<file path="src/rtl/prog_loader_if.sv">
// Byte-stream input and instr_mem write-port bundle for prog_loader.
// The slave modport is the loader; the master modport is whatever feeds the stream and watches the writes.
interface prog_loader_if #(
   parameter int ADDRESS_REAL_WIDTH = 12,
   parameter int DATA_WIDTH         = 8
);
   logic                          in_valid;
   logic [DATA_WIDTH-1:0]         in_data;
   logic                          in_ready;
   logic                          wr_en;
   logic [ADDRESS_REAL_WIDTH-1:0] wr_addr;
   logic [31:0]                   wr_data;

   modport master (
      output in_valid, in_data,
      input  in_ready, wr_en, wr_addr, wr_data
   );

   modport slave (
      input  in_valid, in_data,
      output in_ready, wr_en, wr_addr, wr_data
   );
endinterface

</file>
<file path="src/rtl/prog_loader.sv">
// Instruction-memory loader: length-prefixed little-endian byte stream -> 32-bit word writes.
// Optional trailing XOR checksum byte when LOADER_CHECKSUM_EN is defined.
module prog_loader #(
   parameter int ADDRESS_REAL_WIDTH = 12,
   parameter int DATA_WIDTH         = 8
) (
   input  logic         clk,
   input  logic         rst,
   input  logic         start,
   prog_loader_if.slave bus,
   output logic         cpu_hold,
   output logic         done,
   output logic         err
);
   localparam int          AW       = ADDRESS_REAL_WIDTH;
   localparam logic [32:0] CAPACITY = 33'(1) << AW;

   typedef enum logic [2:0] {
      S_IDLE,
      S_HDR,
      S_LOAD,
      S_FLUSH,
      S_DONE,
      S_ERR
`ifdef LOADER_CHECKSUM_EN
      , S_CSUM
`endif
   } state_t;

`ifdef LOADER_CHECKSUM_EN
   localparam state_t S_END = S_CSUM;
`else
   localparam state_t S_END = S_DONE;
`endif

   state_t      state, state_nxt;
   logic [1:0]  hdr_cnt;
   logic [31:0] len;
   logic [AW:0] cnt;
   logic [31:0] word_buf;
`ifdef LOADER_CHECKSUM_EN
   logic [7:0]  csum;
`endif

   logic        accept;
   logic        start_ok;
   logic [31:0] len_full;
   logic [AW:0] cnt_inc;
   logic [1:0]  lane;
   logic        last_byte;
   logic [31:0] word_nxt;

   assign accept    = bus.in_valid && bus.in_ready;
   assign start_ok  = start && (state == S_IDLE || state == S_DONE || state == S_ERR);
   assign len_full  = {bus.in_data, len[23:0]};
   assign cnt_inc   = cnt + (AW+1)'(1);
   assign lane      = cnt[1:0];
   assign last_byte = (cnt_inc == len[AW:0]);

   always_comb begin
      word_nxt = word_buf;
      word_nxt[lane*DATA_WIDTH +: DATA_WIDTH] = bus.in_data;
   end

   // NOTE: non-blocking assignments in clocked blocks so every flop samples pre-edge values.
   always_ff @(posedge clk or negedge rst) begin
      if (!rst) state <= S_IDLE;
      else      state <= state_nxt;
   end

   // NOTE: every output of this block gets a default first, so no path can infer a latch.
   always_comb begin
      state_nxt    = state;
      bus.in_ready = 1'b0;
      done         = (state == S_DONE);
      err          = (state == S_ERR);
      cpu_hold     = (state != S_DONE);
      case (state)
         S_IDLE, S_DONE, S_ERR: begin
            if (start) state_nxt = S_HDR;
         end
         S_HDR: begin
            bus.in_ready = 1'b1;
            if (accept && hdr_cnt == 2'd3) begin
               if ({1'b0, len_full} > CAPACITY) state_nxt = S_ERR;
               else if (len_full == 32'd0)      state_nxt = S_END;
               else                             state_nxt = S_LOAD;
            end
         end
         S_LOAD: begin
            bus.in_ready = 1'b1;
            if (accept && last_byte) state_nxt = (lane == 2'd3) ? S_END : S_FLUSH;
         end
         S_FLUSH: state_nxt = S_END;
`ifdef LOADER_CHECKSUM_EN
         S_CSUM: begin
            bus.in_ready = 1'b1;
            if (accept) state_nxt = (bus.in_data == csum) ? S_DONE : S_ERR;
         end
`endif
         default: state_nxt = S_IDLE;
      endcase
   end

   // Datapath: header capture, word assembly and the registered write strobe.
   always_ff @(posedge clk or negedge rst) begin
      if (!rst) begin
         hdr_cnt     <= '0;
         len         <= '0;
         cnt         <= '0;
         word_buf    <= '0;
         bus.wr_en   <= 1'b0;
         bus.wr_addr <= '0;
         bus.wr_data <= '0;
`ifdef LOADER_CHECKSUM_EN
         csum        <= '0;
`endif
      end else begin
         bus.wr_en <= 1'b0;
         if (start_ok) begin
            hdr_cnt  <= '0;
            len      <= '0;
            cnt      <= '0;
            word_buf <= '0;
`ifdef LOADER_CHECKSUM_EN
            csum     <= '0;
`endif
         end
         if (state == S_HDR && accept) begin
            len[hdr_cnt*DATA_WIDTH +: DATA_WIDTH] <= bus.in_data;
            hdr_cnt <= hdr_cnt + 2'd1;
         end
         if (state == S_LOAD && accept) begin
            cnt <= cnt_inc;
`ifdef LOADER_CHECKSUM_EN
            csum <= csum ^ bus.in_data;
`endif
            // A partial final word goes out with its unused upper lanes still zero.
            if (lane == 2'd3 || last_byte) begin
               bus.wr_en   <= 1'b1;
               bus.wr_addr <= {cnt[AW-1:2], 2'b00};
               bus.wr_data <= word_nxt;
               word_buf    <= '0;
            end else begin
               word_buf    <= word_nxt;
            end
         end
      end
   end
endmodule

</file>
<file path="src/flat_wrapper.sv">
// flat-port wrapper written by rule: the top's interface ports become plain ports
module prog_loader_flat 
#(
   parameter int ADDRESS_REAL_WIDTH = 12,
   parameter int DATA_WIDTH         = 8
)
  (clk, rst, start, cpu_hold, done, err, bus_in_valid, bus_in_data, bus_in_ready, bus_wr_en, bus_wr_addr, bus_wr_data);
  prog_loader_if #(.ADDRESS_REAL_WIDTH(ADDRESS_REAL_WIDTH), .DATA_WIDTH(DATA_WIDTH)) bus_i ();
  input  logic clk;
  input  logic rst;
  input  logic start;
  output logic cpu_hold;
  output logic done;
  output logic err;
  input wire logic [$bits(bus_i.in_valid)-1:0] bus_in_valid;
  input wire logic [$bits(bus_i.in_data)-1:0] bus_in_data;
  output wire logic [$bits(bus_i.in_ready)-1:0] bus_in_ready;
  output wire logic [$bits(bus_i.wr_en)-1:0] bus_wr_en;
  output wire logic [$bits(bus_i.wr_addr)-1:0] bus_wr_addr;
  output wire logic [$bits(bus_i.wr_data)-1:0] bus_wr_data;
  assign bus_i.in_valid = bus_in_valid;
  assign bus_i.in_data = bus_in_data;
  assign bus_in_ready = bus_i.in_ready;
  assign bus_wr_en = bus_i.wr_en;
  assign bus_wr_addr = bus_i.wr_addr;
  assign bus_wr_data = bus_i.wr_data;
  prog_loader #(.ADDRESS_REAL_WIDTH(ADDRESS_REAL_WIDTH), .DATA_WIDTH(DATA_WIDTH)) u_core (.clk(clk), .rst(rst), .start(start), .bus(bus_i), .cpu_hold(cpu_hold), .done(done), .err(err));
endmodule
</file>
<file path="config.mk">
export PLATFORM = ihp-sg13g2
export DESIGN_NAME = prog_loader_flat
export DESIGN_NICKNAME = d
export VERILOG_FILES = /design/src/rtl/prog_loader_if.sv /design/src/rtl/prog_loader.sv /design/src/flat_wrapper.sv
export SDC_FILE = /design/constraint.sdc
export NUM_CORES = 1
export LEC_CHECK = 0
export BUFFER_PORTS_ARGS = -buffer_cell sg13g2_buf_4
export CAP_MARGIN = 10
export CORE_ASPECT_RATIO = 1.75
export CORE_MARGIN = 18
export CORE_UTILIZATION = 50
export CTS_BUF_LIST = sg13g2_buf_8
export CTS_CLUSTER_DIAMETER = 100
export DETAILED_ROUTE_END_ITERATION = 10
export PLACE_DENSITY = 0.7
export SLEW_MARGIN = 20
export SYNTH_ARGS = -nofsm -noshare
export SYNTH_HDL_FRONTEND = slang
export SYNTH_SLANG_ARGS = --single-unit
</file>
<file path="constraint.sdc">
create_clock -name clk -period 2.5 [get_ports clk]
set_input_delay 0.375 -clock clk [delete_from_list [all_inputs] [get_ports clk]]
set_output_delay 0.375 -clock clk [all_outputs]
set_load 0.03 [all_outputs]
</file>
== Word level (Yosys, flattened, before mapping) ==
Index checks and enable logic that the tools add are counted.
Storage, ports and cells
  word-level logic and storage cells: 67
  flip-flop bits (word level): 125
  input bits: 12
  output and inout bits: 49
Operators by class
  reduce and logical (&&, ||, !) cells: 17
  shifts and indexed selects: 4
  eq/ne operators: 12
  add/sub/neg operators: 4
  $lt $le $gt $ge: 1
  mux-type cells: 21
Operators by type and width (count)
  two-way mux 32 bit: 5
  negation 5 -> 34 bit: 2
  variable shift 8 x 34 -> 32 bit (first input constant): 2
  variable part select 8 x 34 -> 32 bit: 2
  bitwise mux 32 bit: 2
  > comparator 32 x 13 -> 1 bit (second input constant): 1
  zero test 32 bit: 1
  two-way mux 13 bit: 2
  two-way mux 3 bit: 6
  adder 13 x 1 -> 13 bit (second input constant): 1
  equality test 13 bit: 1
  case mux 3 bit (4 select lines): 1
  equality test 3 x 2 -> 1 bit (second input constant): 2
  equality test 3 bit (second input constant): 2
  logical AND 1 bit: 6
  equality test 2 bit (second input constant): 2
  two-way mux 2 bit: 2
  != test 2 x 1 -> 1 bit (second input constant): 2
  nonzero test 2 bit: 2
  equality test 3 x 1 -> 1 bit (second input constant): 1
  zero test 3 bit: 1
  logical OR 1 bit: 3
  two-way mux 1 bit: 3
  != test 3 bit (second input constant): 1
  6 further kinds: 6

== Longest topological paths before layout ==
Gate-level depths: netlist of the first run.
  depth after elaboration: 7
  gate-level depth with buffers: 11
  gate-level depth less buffers: 6

== Least setup slack after synthesis of the first run ==
Ideal clock, no wire load.
  path kind: reg2reg
  start point: register u_core.cnt[5]
  end point: register u_core.word_buf[14]
  path buffers: 5
  required time: 2.378 ns
  period minus slack after synthesis: 1.608 ns
  library setup time: 0.122 ns
  arrival: 1.486 ns
  cell stages (with the launch flop): 12
  setup slack: 0.892 ns
  path through: dfrbpq_1 -> buf_4 -> nand4_1 -> buf_2 -> nor3_1 -> mux2_1 -> a221oi_1 -> buf_4 -> a21o_1 -> buf_4 -> buf_8 -> o21ai_1
Between the ends
  word-level cells in the longest chain between the ends: 5
Ends and longest elaborated chain
  start, declared: line prog_loader.sv:39  | logic [AW:0] cnt;
  start signal, assigned: line prog_loader.sv:134  | cnt <= cnt_inc;
  adder 13 x 1 -> 13 bit: line prog_loader.sv:56  | assign cnt_inc = cnt + (AW+1)'(1);
  equality test 13 bit: line prog_loader.sv:58  | assign last_byte = (cnt_inc == len[AW:0]);
  logical OR 1 bit: line prog_loader.sv:139  | if (lane == 2'd3 || last_byte) begin
  two-way mux 32 bit: line prog_loader.sv:139
  two-way mux 32 bit: line prog_loader.sv:133  | if (state == S_LOAD && accept) begin
  end signal, assigned: line prog_loader.sv:145  | word_buf <= word_nxt;
  end, declared: line prog_loader.sv:40  | logic [31:0] word_buf;
Every way passes these cells.
A chain may end at the register's enable or synchronous reset.

== Final worst setup path of the first run ==
  start point: register u_core.cnt[4]
  end point: register u_core.bus.wr_data[25] (netlist name)
Between the ends
  word-level cells in the longest chain between the ends: 4
Ends and longest elaborated chain (line)
  adder 13 x 1 -> 13 bit: prog_loader.sv:56
  equality test 13 bit: prog_loader.sv:58
  logical OR 1 bit: prog_loader.sv:139
  AND reduction 2 bit (no source line)
Every way passes these cells.

==> results.sh, run 1 <==
export IMPL_rr_worst_depth=10
export IMPL_ys_flop_type="dfrbpq_1"
export IMPL_setup_viol=0
export IMPL_wl_metal2_um=15500
export IMPL_root_buffer="buf_8"
export IMPL_first_iter_violations=701
export IMPL_place_congestion=0.478
export IMPL_ys_seq_elements=117
export IMPL_hold_class="in2reg"
export IMPL_synth_mux_area_share_pct=0.992
export IMPL_num_fill_cells=1348
export IMPL_cts_clk_slew_worst_paths_ns=0.02
export IMPL_dr_total_vias=7048
export IMPL_fin_skew_ns=0.00567
export IMPL_crit_arrival_ns=2.35
export IMPL_leakage_nw=713
export IMPL_timing_slew_headroom_pct=79.9
export IMPL_clock_latency_ns=0.30
export IMPL_diodes=0
export IMPL_post_dp_hpwl_um=20900
export IMPL_crit_type="reg2reg"
export IMPL_design_die_area_sq_um=38900
export IMPL_cp_required_ns=2.67
export IMPL_wl_metal4_um=1470
export IMPL_top_layer="Metal4"
export IMPL_track_usage_pct=9.62
export IMPL_grt_pass1_vias=6643
export IMPL_cts_made_buffers=49
export IMPL_final_area_sq_um=15100
export IMPL_regArea_sq_um=5730
export IMPL_max_freq_mhz=459
export IMPL_dieHeight_um=248
export IMPL_slew_viol_final=0
export IMPL_tightest_slew_ns=0.504
export IMPL_port_buffers=58
export IMPL_cts_tree="built"
export IMPL_drc_errors=0
export IMPL_cts_max_level=5
export IMPL_area_growth_pct=17.7
export IMPL_violations="fanout limit"
export IMPL_synth_comb_area_leader="simple AND/OR/NAND/NOR gates"
export IMPL_cts_sinks=117
export IMPL_clockBufferDepth=3
export IMPL_ir_drop_mv=6.67
export IMPL_rsz0062_at_grt="false"
export IMPL_p_total_w=0.00579
export IMPL_dp_slack_ns=0.0654
export IMPL_nWellTaps=0
export IMPL_period_share_pct=87.2
export IMPL_fin_ws_ns=0.319
export IMPL_antenna_found_initial=0
export IMPL_status="finished with violations"
export IMPL_synth_cell_type_count=31
export IMPL_max_cap_violations=0
export IMPL_multi_input_area_sq_um=6060
export IMPL_wl_per_cell_um=26.5
export IMPL_end_kind="flop"
export IMPL_cp_max_fo=8
export IMPL_final_antenna_net_count=0
export IMPL_grt_pass1_wl_um=43900
export IMPL_powerDensity_nw_per_um2=385
export IMPL_startpoint_type="flop"
export IMPL_core_sq_um=25000
export IMPL_syn_inst=871
export IMPL_final_util_pct=60.1
export IMPL_routed_wl_metal3_um=10400
export IMPL_hold_violations=0
export IMPL_drv_fanout=1
export IMPL_synthSimpleGateAreaFrac_pct=25.9
export IMPL_drt_wl_total_um=27400
export IMPL_final_nets=1035
export IMPL_die_w_um=157
export IMPL_grt_overflow_total=0
export IMPL_hold_depth=3
export IMPL_period_needed_ns=2.18
export IMPL_grt_max_degree=17
export IMPL_yosys_warnings=1
export IMPL_yosysSeqAreaShare_pct=44.8
export IMPL_drive_gt1_share_pct=12.0
export IMPL_syn_area_per_cell_sq_um=14.7
export IMPL_syn_area_sq_um=12800
export IMPL_cts_resized=0
export IMPL_drtPass1Iterations=5
export IMPL_postPlaceCellArea_sq_um=13800
export IMPL_initial_core_util_pct=51.1
export IMPL_synth_compound_area_share_pct=19.1
export IMPL_vias_per_cell=6.83
export IMPL_num_rows=55
export IMPL_synth_xor_area_share_pct=1.36
export IMPL_ios=61
export IMPL_fin_setup_tns_ns=0
==> registers in the layout, summed over array words and instances (netlist names) <==
name                count
u_core.bus.wr_addr     10
u_core.bus.wr_data     32
u_core.bus.wr_en        1
u_core.cnt             13
u_core.hdr_cnt          2
u_core.len             24
u_core.state            3
u_core.word_buf        32
==> metrics by stage <==
stage | hold WS, ns | std cells
3_5_place_dp | 0.266 | 969
2_1_floorplan | 0.249 | 872
6_report | 0.261 | 1032
4_1_cts | 0.244 | 1029
5_1_grt | 0.242 | 1032
3_3_place_gp | 0.257 | 968
==> metal layers <==
metal	track usage, %	vias to the layer above
Metal5	0	-
Metal4	0.0456	0
Metal3	12.6	267
Metal2	27.2	3315
Metal1	-	3466
==> kinds of logic after synthesis <==
kind of cell / Yosys count
other: 1
DFF: 117
muxes: 7
AOI/OAI and AO/OA: 238
and+or+nand+nor: 378
buffers and inverters: 118
xor gates and xnor gates: 12
==> cells in the final DEF (no fill, tap or decap), types with 9 or more instances in the layout <==
cell,synthesis,final
nand2_1,159,159
buf_1,56,127
dfrbpq_1,117,117
nand3_1,74,74
a21oi_1,70,70
o21ai_1,65,65
buf_4,6,59
buf_8,5,52
a22oi_1,50,50
a21o_1,48,48
inv_1,21,32
nor2_1,31,31
nand4_1,26,26
and3_1,18,18
nor2b_1,17,17
nor4_1,11,11
xnor2_1,9,9
==> cells in the mapped netlist (3+ instances only) <==
cell type  count  area (sq um)
a21o_1        48           610
a21oi_1       70           635
a221oi_1       5          72.6
a22oi_1       50           542
and2_1         5          45.4
and3_1        18           229
and4_1         4          58.1
buf_1         56           406
buf_2         30           272
buf_4          6          87.1
buf_8          5           118
dfrbpq_1     117          5730
inv_1         21           114
mux2_1         7           127
nand2_1      159          1150
nand2b_1       8          72.6
nand3_1       74           671
nand3b_1       4          50.8
nand4_1       26           283
nor2_1        31           225
nor2b_1       17           154
nor3_1         8          72.6
nor3_2         4          65.3
nor4_1        11           120
o21ai_1       65           590
or2_1          4          36.3
or3_1          4          50.8
xnor2_1        9           131
xor2_1         3          43.5
==> where the power goes <==
part           switching (W)  total, W  internal (W)
Sequential         0.0000823   0.00272       0.00264
Combinational       0.000598  0.000961      0.000363
Clock               0.000667   0.00211       0.00144
Total                0.00135   0.00579       0.00444
==> final cells by class <==
class,instances,area share [%]
Clock buffer,49,7.67
Clock inverter,11,0.398
Inverter,21,0.759
Multi-Input combinational cell,635,40.3
Sequential cell,117,38.1
Tie cell,2,0.0964
Timing Repair Buffer,197,12.8
==> critical path, stage by stage (launching register included) <==
cell and delay (ns):
dfrbpq_1 0.28, nand4_1 0.22, buf_1 0.18, nor4_1 0.19
xnor2_1 0.12, nor4_2 0.32, buf_1 0.22, buf_2 0.15
buf_1 0.15, a21o_1 0.14, nand3_1 0.07
==> worst paths after layout <==
check / start / end / slack (ns)
hold reg to reg: u_core.word_buf[27]$_DFFE_PN0P_ / u_core.word_buf[27]$_DFFE_PN0P_ / 0.27
setup / recovery: u_core.cnt[4]$_DFFE_PN0P_ / u_core.bus.wr_data[25]$_DFFE_PN0P_ / 0.32
min in group asynchronous: rst / u_core.word_buf[2]$_DFFE_PN0P_ / 0.31
max in group asynchronous: rst / u_core.len[22]$_DFF_PN0_ / 1.49
setup reg to reg: u_core.cnt[4]$_DFFE_PN0P_ / u_core.bus.wr_data[25]$_DFFE_PN0P_ / 0.32
hold / removal: bus_in_data[3] / u_core.len[11]$_DFF_PN0_ / 0.26
==> timing repair <==
action	4_1_cts	5_1_grt
hold buffers	0	0
setup buffers	0	3
endpoints found under the setup margin	0	47
Power figures use the tool's default switching activity.
==> run 2, diff against run 1 <==
Settings changed: RECOVER_POWER set to 50, REMOVE_ABC_BUFFERS set to 1.
==> results.sh, run 2 (synthesis gave the netlist of run 1 again) <==
export IMPL_wl_per_cell_um=27.9
export IMPL_largestRegisters="u_core.bus.wr_data x32, u_core.word_buf x32, u_core.len x24"
export IMPL_r2r_end="u_core.bus.wr_addr[10]$_DFFE_PN0P_"
export IMPL_whs_ns=0.273
export IMPL_cts_clk_slew_worst_paths_ns=0.02
export IMPL_antenna_found_initial=0
export IMPL_design_die_area_sq_um=38900
export IMPL_grt_pass1_vias=6661
export IMPL_startpoint_type="flop"
export IMPL_cts_tree="built"
export IMPL_drtPass1Iterations=5
export IMPL_hold_class="reg2reg"
export IMPL_dr_total_vias=7134
export IMPL_port_buffers=58
export IMPL_crit_type="reg2reg"
export IMPL_drive_gt1_share_pct=9.49
export IMPL_final_antenna_net_count=0
export IMPL_drt_wl_total_um=28500
export IMPL_hold_depth=2
export IMPL_nWellTaps=0
export IMPL_grt_max_degree=17
export IMPL_post_dp_hpwl_um=21300
export IMPL_cts_sinks=117
export IMPL_core_sq_um=25000
export IMPL_num_rows=55
export IMPL_area_growth_pct=15.4
export IMPL_hold_path_startpoint="u_core.word_buf[26]$_DFFE_PN0P_"
export IMPL_cts_setup_buffers=0
export IMPL_violations="fanout limit"
export IMPL_timing_slew_headroom_pct=85.6
export IMPL_rr_worst_depth=10
export IMPL_clockBufferDepth=3
export IMPL_place_congestion=0.519
export IMPL_max_freq_mhz=433
export IMPL_drv_fanout=1
export IMPL_die_w_um=157
export IMPL_ir_drop_mv=11.7
export IMPL_final_cell_mix="nand2_1 (159), buf_1 (144), dfrbpq_1 (117)"
export IMPL_cts_hold_fix_buffers=0
export IMPL_grt_overflow_total=0
export IMPL_rrSetupSlack_ns=0.19
export IMPL_final_nets=1025
export IMPL_hold_violations=0
export IMPL_period_share_pct=92.4
export IMPL_reg2reg_from="u_core.cnt[4]$_DFFE_PN0P_"
export IMPL_cts_resized=0
export IMPL_p_total_w=0.00577
export IMPL_cts_made_buffers=49
export IMPL_setup_viol=0
export IMPL_cts_max_level=5
export IMPL_period_needed_ns=2.31
export IMPL_min_to="u_core.word_buf[26]$_DFFE_PN0P_"
export IMPL_initial_core_util_pct=51.1
export IMPL_clock_latency_ns=0.30
export IMPL_grt_pass1_wl_um=44800
export IMPL_tightest_slew_ns=0.362
export IMPL_powerDensity_nw_per_um2=391
export IMPL_fin_skew_ns=0.00728
export IMPL_max_cap_violations=0
export IMPL_status="finished with violations"
export IMPL_crit_arrival_ns=2.48
export IMPL_layout_commonest_cell="nand2_1"
export IMPL_dieHeight_um=248
export IMPL_leakage_nw=717
export IMPL_end_kind="flop"
export IMPL_fin_setup_tns_ns=0
export IMPL_cp_required_ns=2.67
export IMPL_slew_viol_final=0
export IMPL_drc_errors=0
export IMPL_vias_per_cell=6.98
export IMPL_cp_max_fo=8
export IMPL_diodes=0
export IMPL_root_buffer="buf_8"
export IMPL_first_iter_violations=606
export IMPL_ios=61
export IMPL_rsz0062_at_grt="false"
export IMPL_track_usage_pct=9.96
==> run 2: layout make-up <==
| type | count | area [sq um] |
|---|---|---|
| clock inverters | 11 | 59.9 |
| multi-input cells | 635 | 6060 |
| tie cells | 2 | 14.5 |
| inverters | 21 | 114 |
| fillers | 1393 | 10300 |
| repair buffers | 187 | 1640 |
| flip-flops and latches | 117 | 5730 |
| clock buffers | 49 | 1160 |
==> run 2: worst max path at each step <==
| stage | start | endpoint | slack, ns | cells past startpoint |
|---|---|---|---|---|
| global route | u_core.cnt[4]$_DFFE_PN0P_ | u_core.bus.wr_addr[10]$_DFFE_PN0P_ | 0.04 | 10 |
| detailed placement | u_core.cnt[4]$_DFFE_PN0P_ | u_core.bus.wr_addr[10]$_DFFE_PN0P_ | 0.23 | 10 |
| finish | u_core.cnt[4]$_DFFE_PN0P_ | u_core.bus.wr_addr[10]$_DFFE_PN0P_ | 0.19 | 10 |
| CTS | u_core.cnt[4]$_DFFE_PN0P_ | u_core.bus.wr_addr[10]$_DFFE_PN0P_ | 0.21 | 10 |
| floorplan | u_core.cnt[5]$_DFFE_PN0P_ | u_core.word_buf[10]$_DFFE_PN0P_ | -1.75 | 6 |
| global placement | u_core.cnt[4]$_DFFE_PN0P_ | u_core.bus.wr_data[14]$_DFFE_PN0P_ | 0.43 | 10 |
==> run 2: through the flow <==
step,area [sq um],util (%),setup slack (ns),std cells
floorplan,11900,-,-1.75,775
global placement,13700,54.8,0.434,962
detailed placement,13700,54.8,0.230,962
CTS,14900,59.6,0.211,1022
global route,14800,59.0,0.0365,1022
finish,14800,59.0,0.190,1022
==> run 2: power breakdown <==
group	internal, W	switching [W]
Clock	0.00144	0.000695
Combinational	0.000312	0.000603
Sequential	0.00264	0.0000805
==> run 2: critical path: stages (launching register included) <==
cell and delay [ns]:
dfrbpq_1 0.26, nand4_1 0.33, buf_1 0.18, nor4_1 0.22, xnor2_1 0.14, nor4_2 0.26, buf_1 0.21, buf_1 0.19
buf_1 0.17, a21o_1 0.13, nand3_1 0.08
==> run 2: metal layers <==
layer   GRT usage [%]  vias to the layer above  routed length, um
Metal5              0                        -                 13
Metal4           1.19                        4               2280
Metal3           12.5                      355              10500
Metal2           27.7                     3339              15800
Metal1              -                     3436                  -
==> run 3, diff against run 2 <==
Clock period 2.5 ns to 2.85 ns, I/O delays scaled along.
==> results.sh, run 3 (synthesis gave the netlist of run 1 again) <==
export IMPL_status="finished with violations"
export IMPL_violations="fanout limit"
export IMPL_core_sq_um=25000
export IMPL_crit_type="reg2reg"
export IMPL_nWellTaps=0
export IMPL_root_buffer="buf_8"
export IMPL_combPwrFrac_pct=15.8
export IMPL_routed_wl_metal3_um=10400
export IMPL_cts_resized=0
export IMPL_fin_skew_ns=0.00678
export IMPL_cts_max_level=5
export IMPL_post_dp_hpwl_um=21400
export IMPL_drive_gt1_share_pct=8.24
export IMPL_fin_ws_ns=0.632
export IMPL_drv_fanout=1
export IMPL_cts_tree="built"
export IMPL_crit_arrival_ns=2.38
export IMPL_multi_input_area_sq_um=6060
export IMPL_clock_power_share_pct=36.9
export IMPL_final_area_sq_um=14700
export IMPL_grt_pass1_wl_um=45400
export IMPL_cts_sinks=117
export IMPL_tightest_slew_ns=0.445
export IMPL_leakage_nw=732
export IMPL_cp_required_ns=3.02
export IMPL_clockBufferDepth=3
export IMPL_ir_drop_mv=10.6
export IMPL_hold_class="reg2reg"
export IMPL_regArea_sq_um=5730
export IMPL_end_kind="flop"
export IMPL_drt_wl_total_um=28600
export IMPL_area_growth_pct=14.7
export IMPL_cp_max_fo=8
export IMPL_largestRegisters="u_core.bus.wr_data x32, u_core.word_buf x32, u_core.len x24"
export IMPL_design_die_area_sq_um=38900
export IMPL_max_cap_violations=0
export IMPL_ios=61
export IMPL_grt_max_degree=17
export IMPL_internal_power_w=0.00385
export IMPL_cts_hold_fix_buffers=0
export IMPL_p_sw_w=0.00120
export IMPL_period_share_pct=77.8
export IMPL_clock_latency_ns=0.30
export IMPL_cts_made_buffers=49
export IMPL_postPlaceCellArea_sq_um=13700
export IMPL_period_needed_ns=2.22
export IMPL_setup_viol=0
export IMPL_slew_viol_final=0
export IMPL_place_congestion=0.535
export IMPL_wl_per_cell_um=28.0
export IMPL_vias_per_cell=7.04
export IMPL_p_seq_share_pct=47.3
export IMPL_powerDensity_nw_per_um2=344
export IMPL_p_total_w=0.00505
export IMPL_grt_overflow_total=0
export IMPL_dr_total_vias=7176
export IMPL_first_iter_violations=574
export IMPL_num_rows=55
export IMPL_wl_metal2_um=15400
export IMPL_final_cell_mix="nand2_1 (159), buf_1 (154), dfrbpq_1 (117)"
export IMPL_track_usage_pct=10.1
export IMPL_layout_commonest_cell="nand2_1"
export IMPL_num_fill_cells=1349
export IMPL_antenna_found_initial=0
export IMPL_cts_clk_slew_worst_paths_ns=0.02
export IMPL_cts_setup_buffers=0
export IMPL_swShare_pct=23.8
export IMPL_diodes=0
export IMPL_dieHeight_um=248
export IMPL_wl_metal4_um=2690
export IMPL_die_w_um=157
export IMPL_rsz0062_at_grt="false"
export IMPL_dp_slack_ns=0.659
export IMPL_port_buffers=58
export IMPL_hold_violations=0
export IMPL_initial_core_util_pct=51.1
export IMPL_startpoint_type="flop"
export IMPL_timing_slew_headroom_pct=82.2
export IMPL_final_nets=1022
export IMPL_grt_pass1_vias=6834
export IMPL_fin_setup_tns_ns=0
export IMPL_drtPass1Iterations=4
export IMPL_max_freq_mhz=451
export IMPL_drc_errors=0
export IMPL_final_antenna_net_count=0
-- run 3: through the flow --
| step | instances | utilization, % | hold slack (ns) |
|---|---|---|---|
| after floorplan | 775 | - | 0.249 |
| after global placement | 959 | 54.6 | 0.260 |
| after detailed placement | 959 | 54.6 | 0.263 |
| after CTS | 1019 | 59.5 | 0.271 |
| after global routing | 1019 | 58.6 | 0.283 |
| final | 1019 | 58.6 | 0.270 |
-- run 3: path summary, 6_finish.rpt --
kind	startpoint	endpoint	slack, ns	depth (start not counted)
setup / recovery	u_core.cnt[2]$_DFFE_PN0P_	u_core.bus.wr_data[18]$_DFFE_PN0P_	0.63	9
hold / removal	u_core.word_buf[26]$_DFFE_PN0P_	u_core.word_buf[26]$_DFFE_PN0P_	0.27	2
setup reg to reg	u_core.cnt[2]$_DFFE_PN0P_	u_core.bus.wr_data[18]$_DFFE_PN0P_	0.63	9
hold reg to reg	u_core.word_buf[26]$_DFFE_PN0P_	u_core.word_buf[26]$_DFFE_PN0P_	0.27	2
max in group asynchronous	rst	u_core.len[13]$_DFF_PN0_	1.58	4
min in group asynchronous	rst	u_core.bus.wr_data[2]$_DFFE_PN0P_	0.49	1
-- run 3: area by class of cell --
cell class	instances	share of cell area [%]
Clock buffer	49	7.87
Clock inverter	11	0.408
Inverter	21	0.779
Multi-Input combinational cell	635	41.3
Sequential cell	117	39.0
Tie cell	2	0.0989
Timing Repair Buffer	184	10.5
-- run 3: worst max-delay path: stages, from the launching register on --
cell	delay [ns]
dfrbpq_1	0.27
nand3_1	0.30
nor4_1	0.26
xnor2_1	0.12
nor4_2	0.31
buf_1	0.24
buf_1	0.17
buf_1	0.19
a21o_1	0.15
nand3_1	0.08
-- run 3: power by group through the flow --
stage,clock [W],combinational [W],sequential (W)
after floorplan,0,0.000471,0.00238
after global placement,0,0.000753,0.00240
after detailed placement,0,0.000783,0.00240
after CTS,0.00187,0.000786,0.00239
after global routing,0.00196,0.000874,0.00240
final,0.00186,0.000800,0.00239
-- run 3: layer usage --
layer | share of wire, % | GRT usage, % | up-vias
Metal3 | 36 | 12.6 | 399
Metal1 | - | - | 3445
Metal4 | 9.4 | 1.22 | 4
Metal5 | 0.15 | 0 | -
Metal2 | 54 | 28.2 | 3328
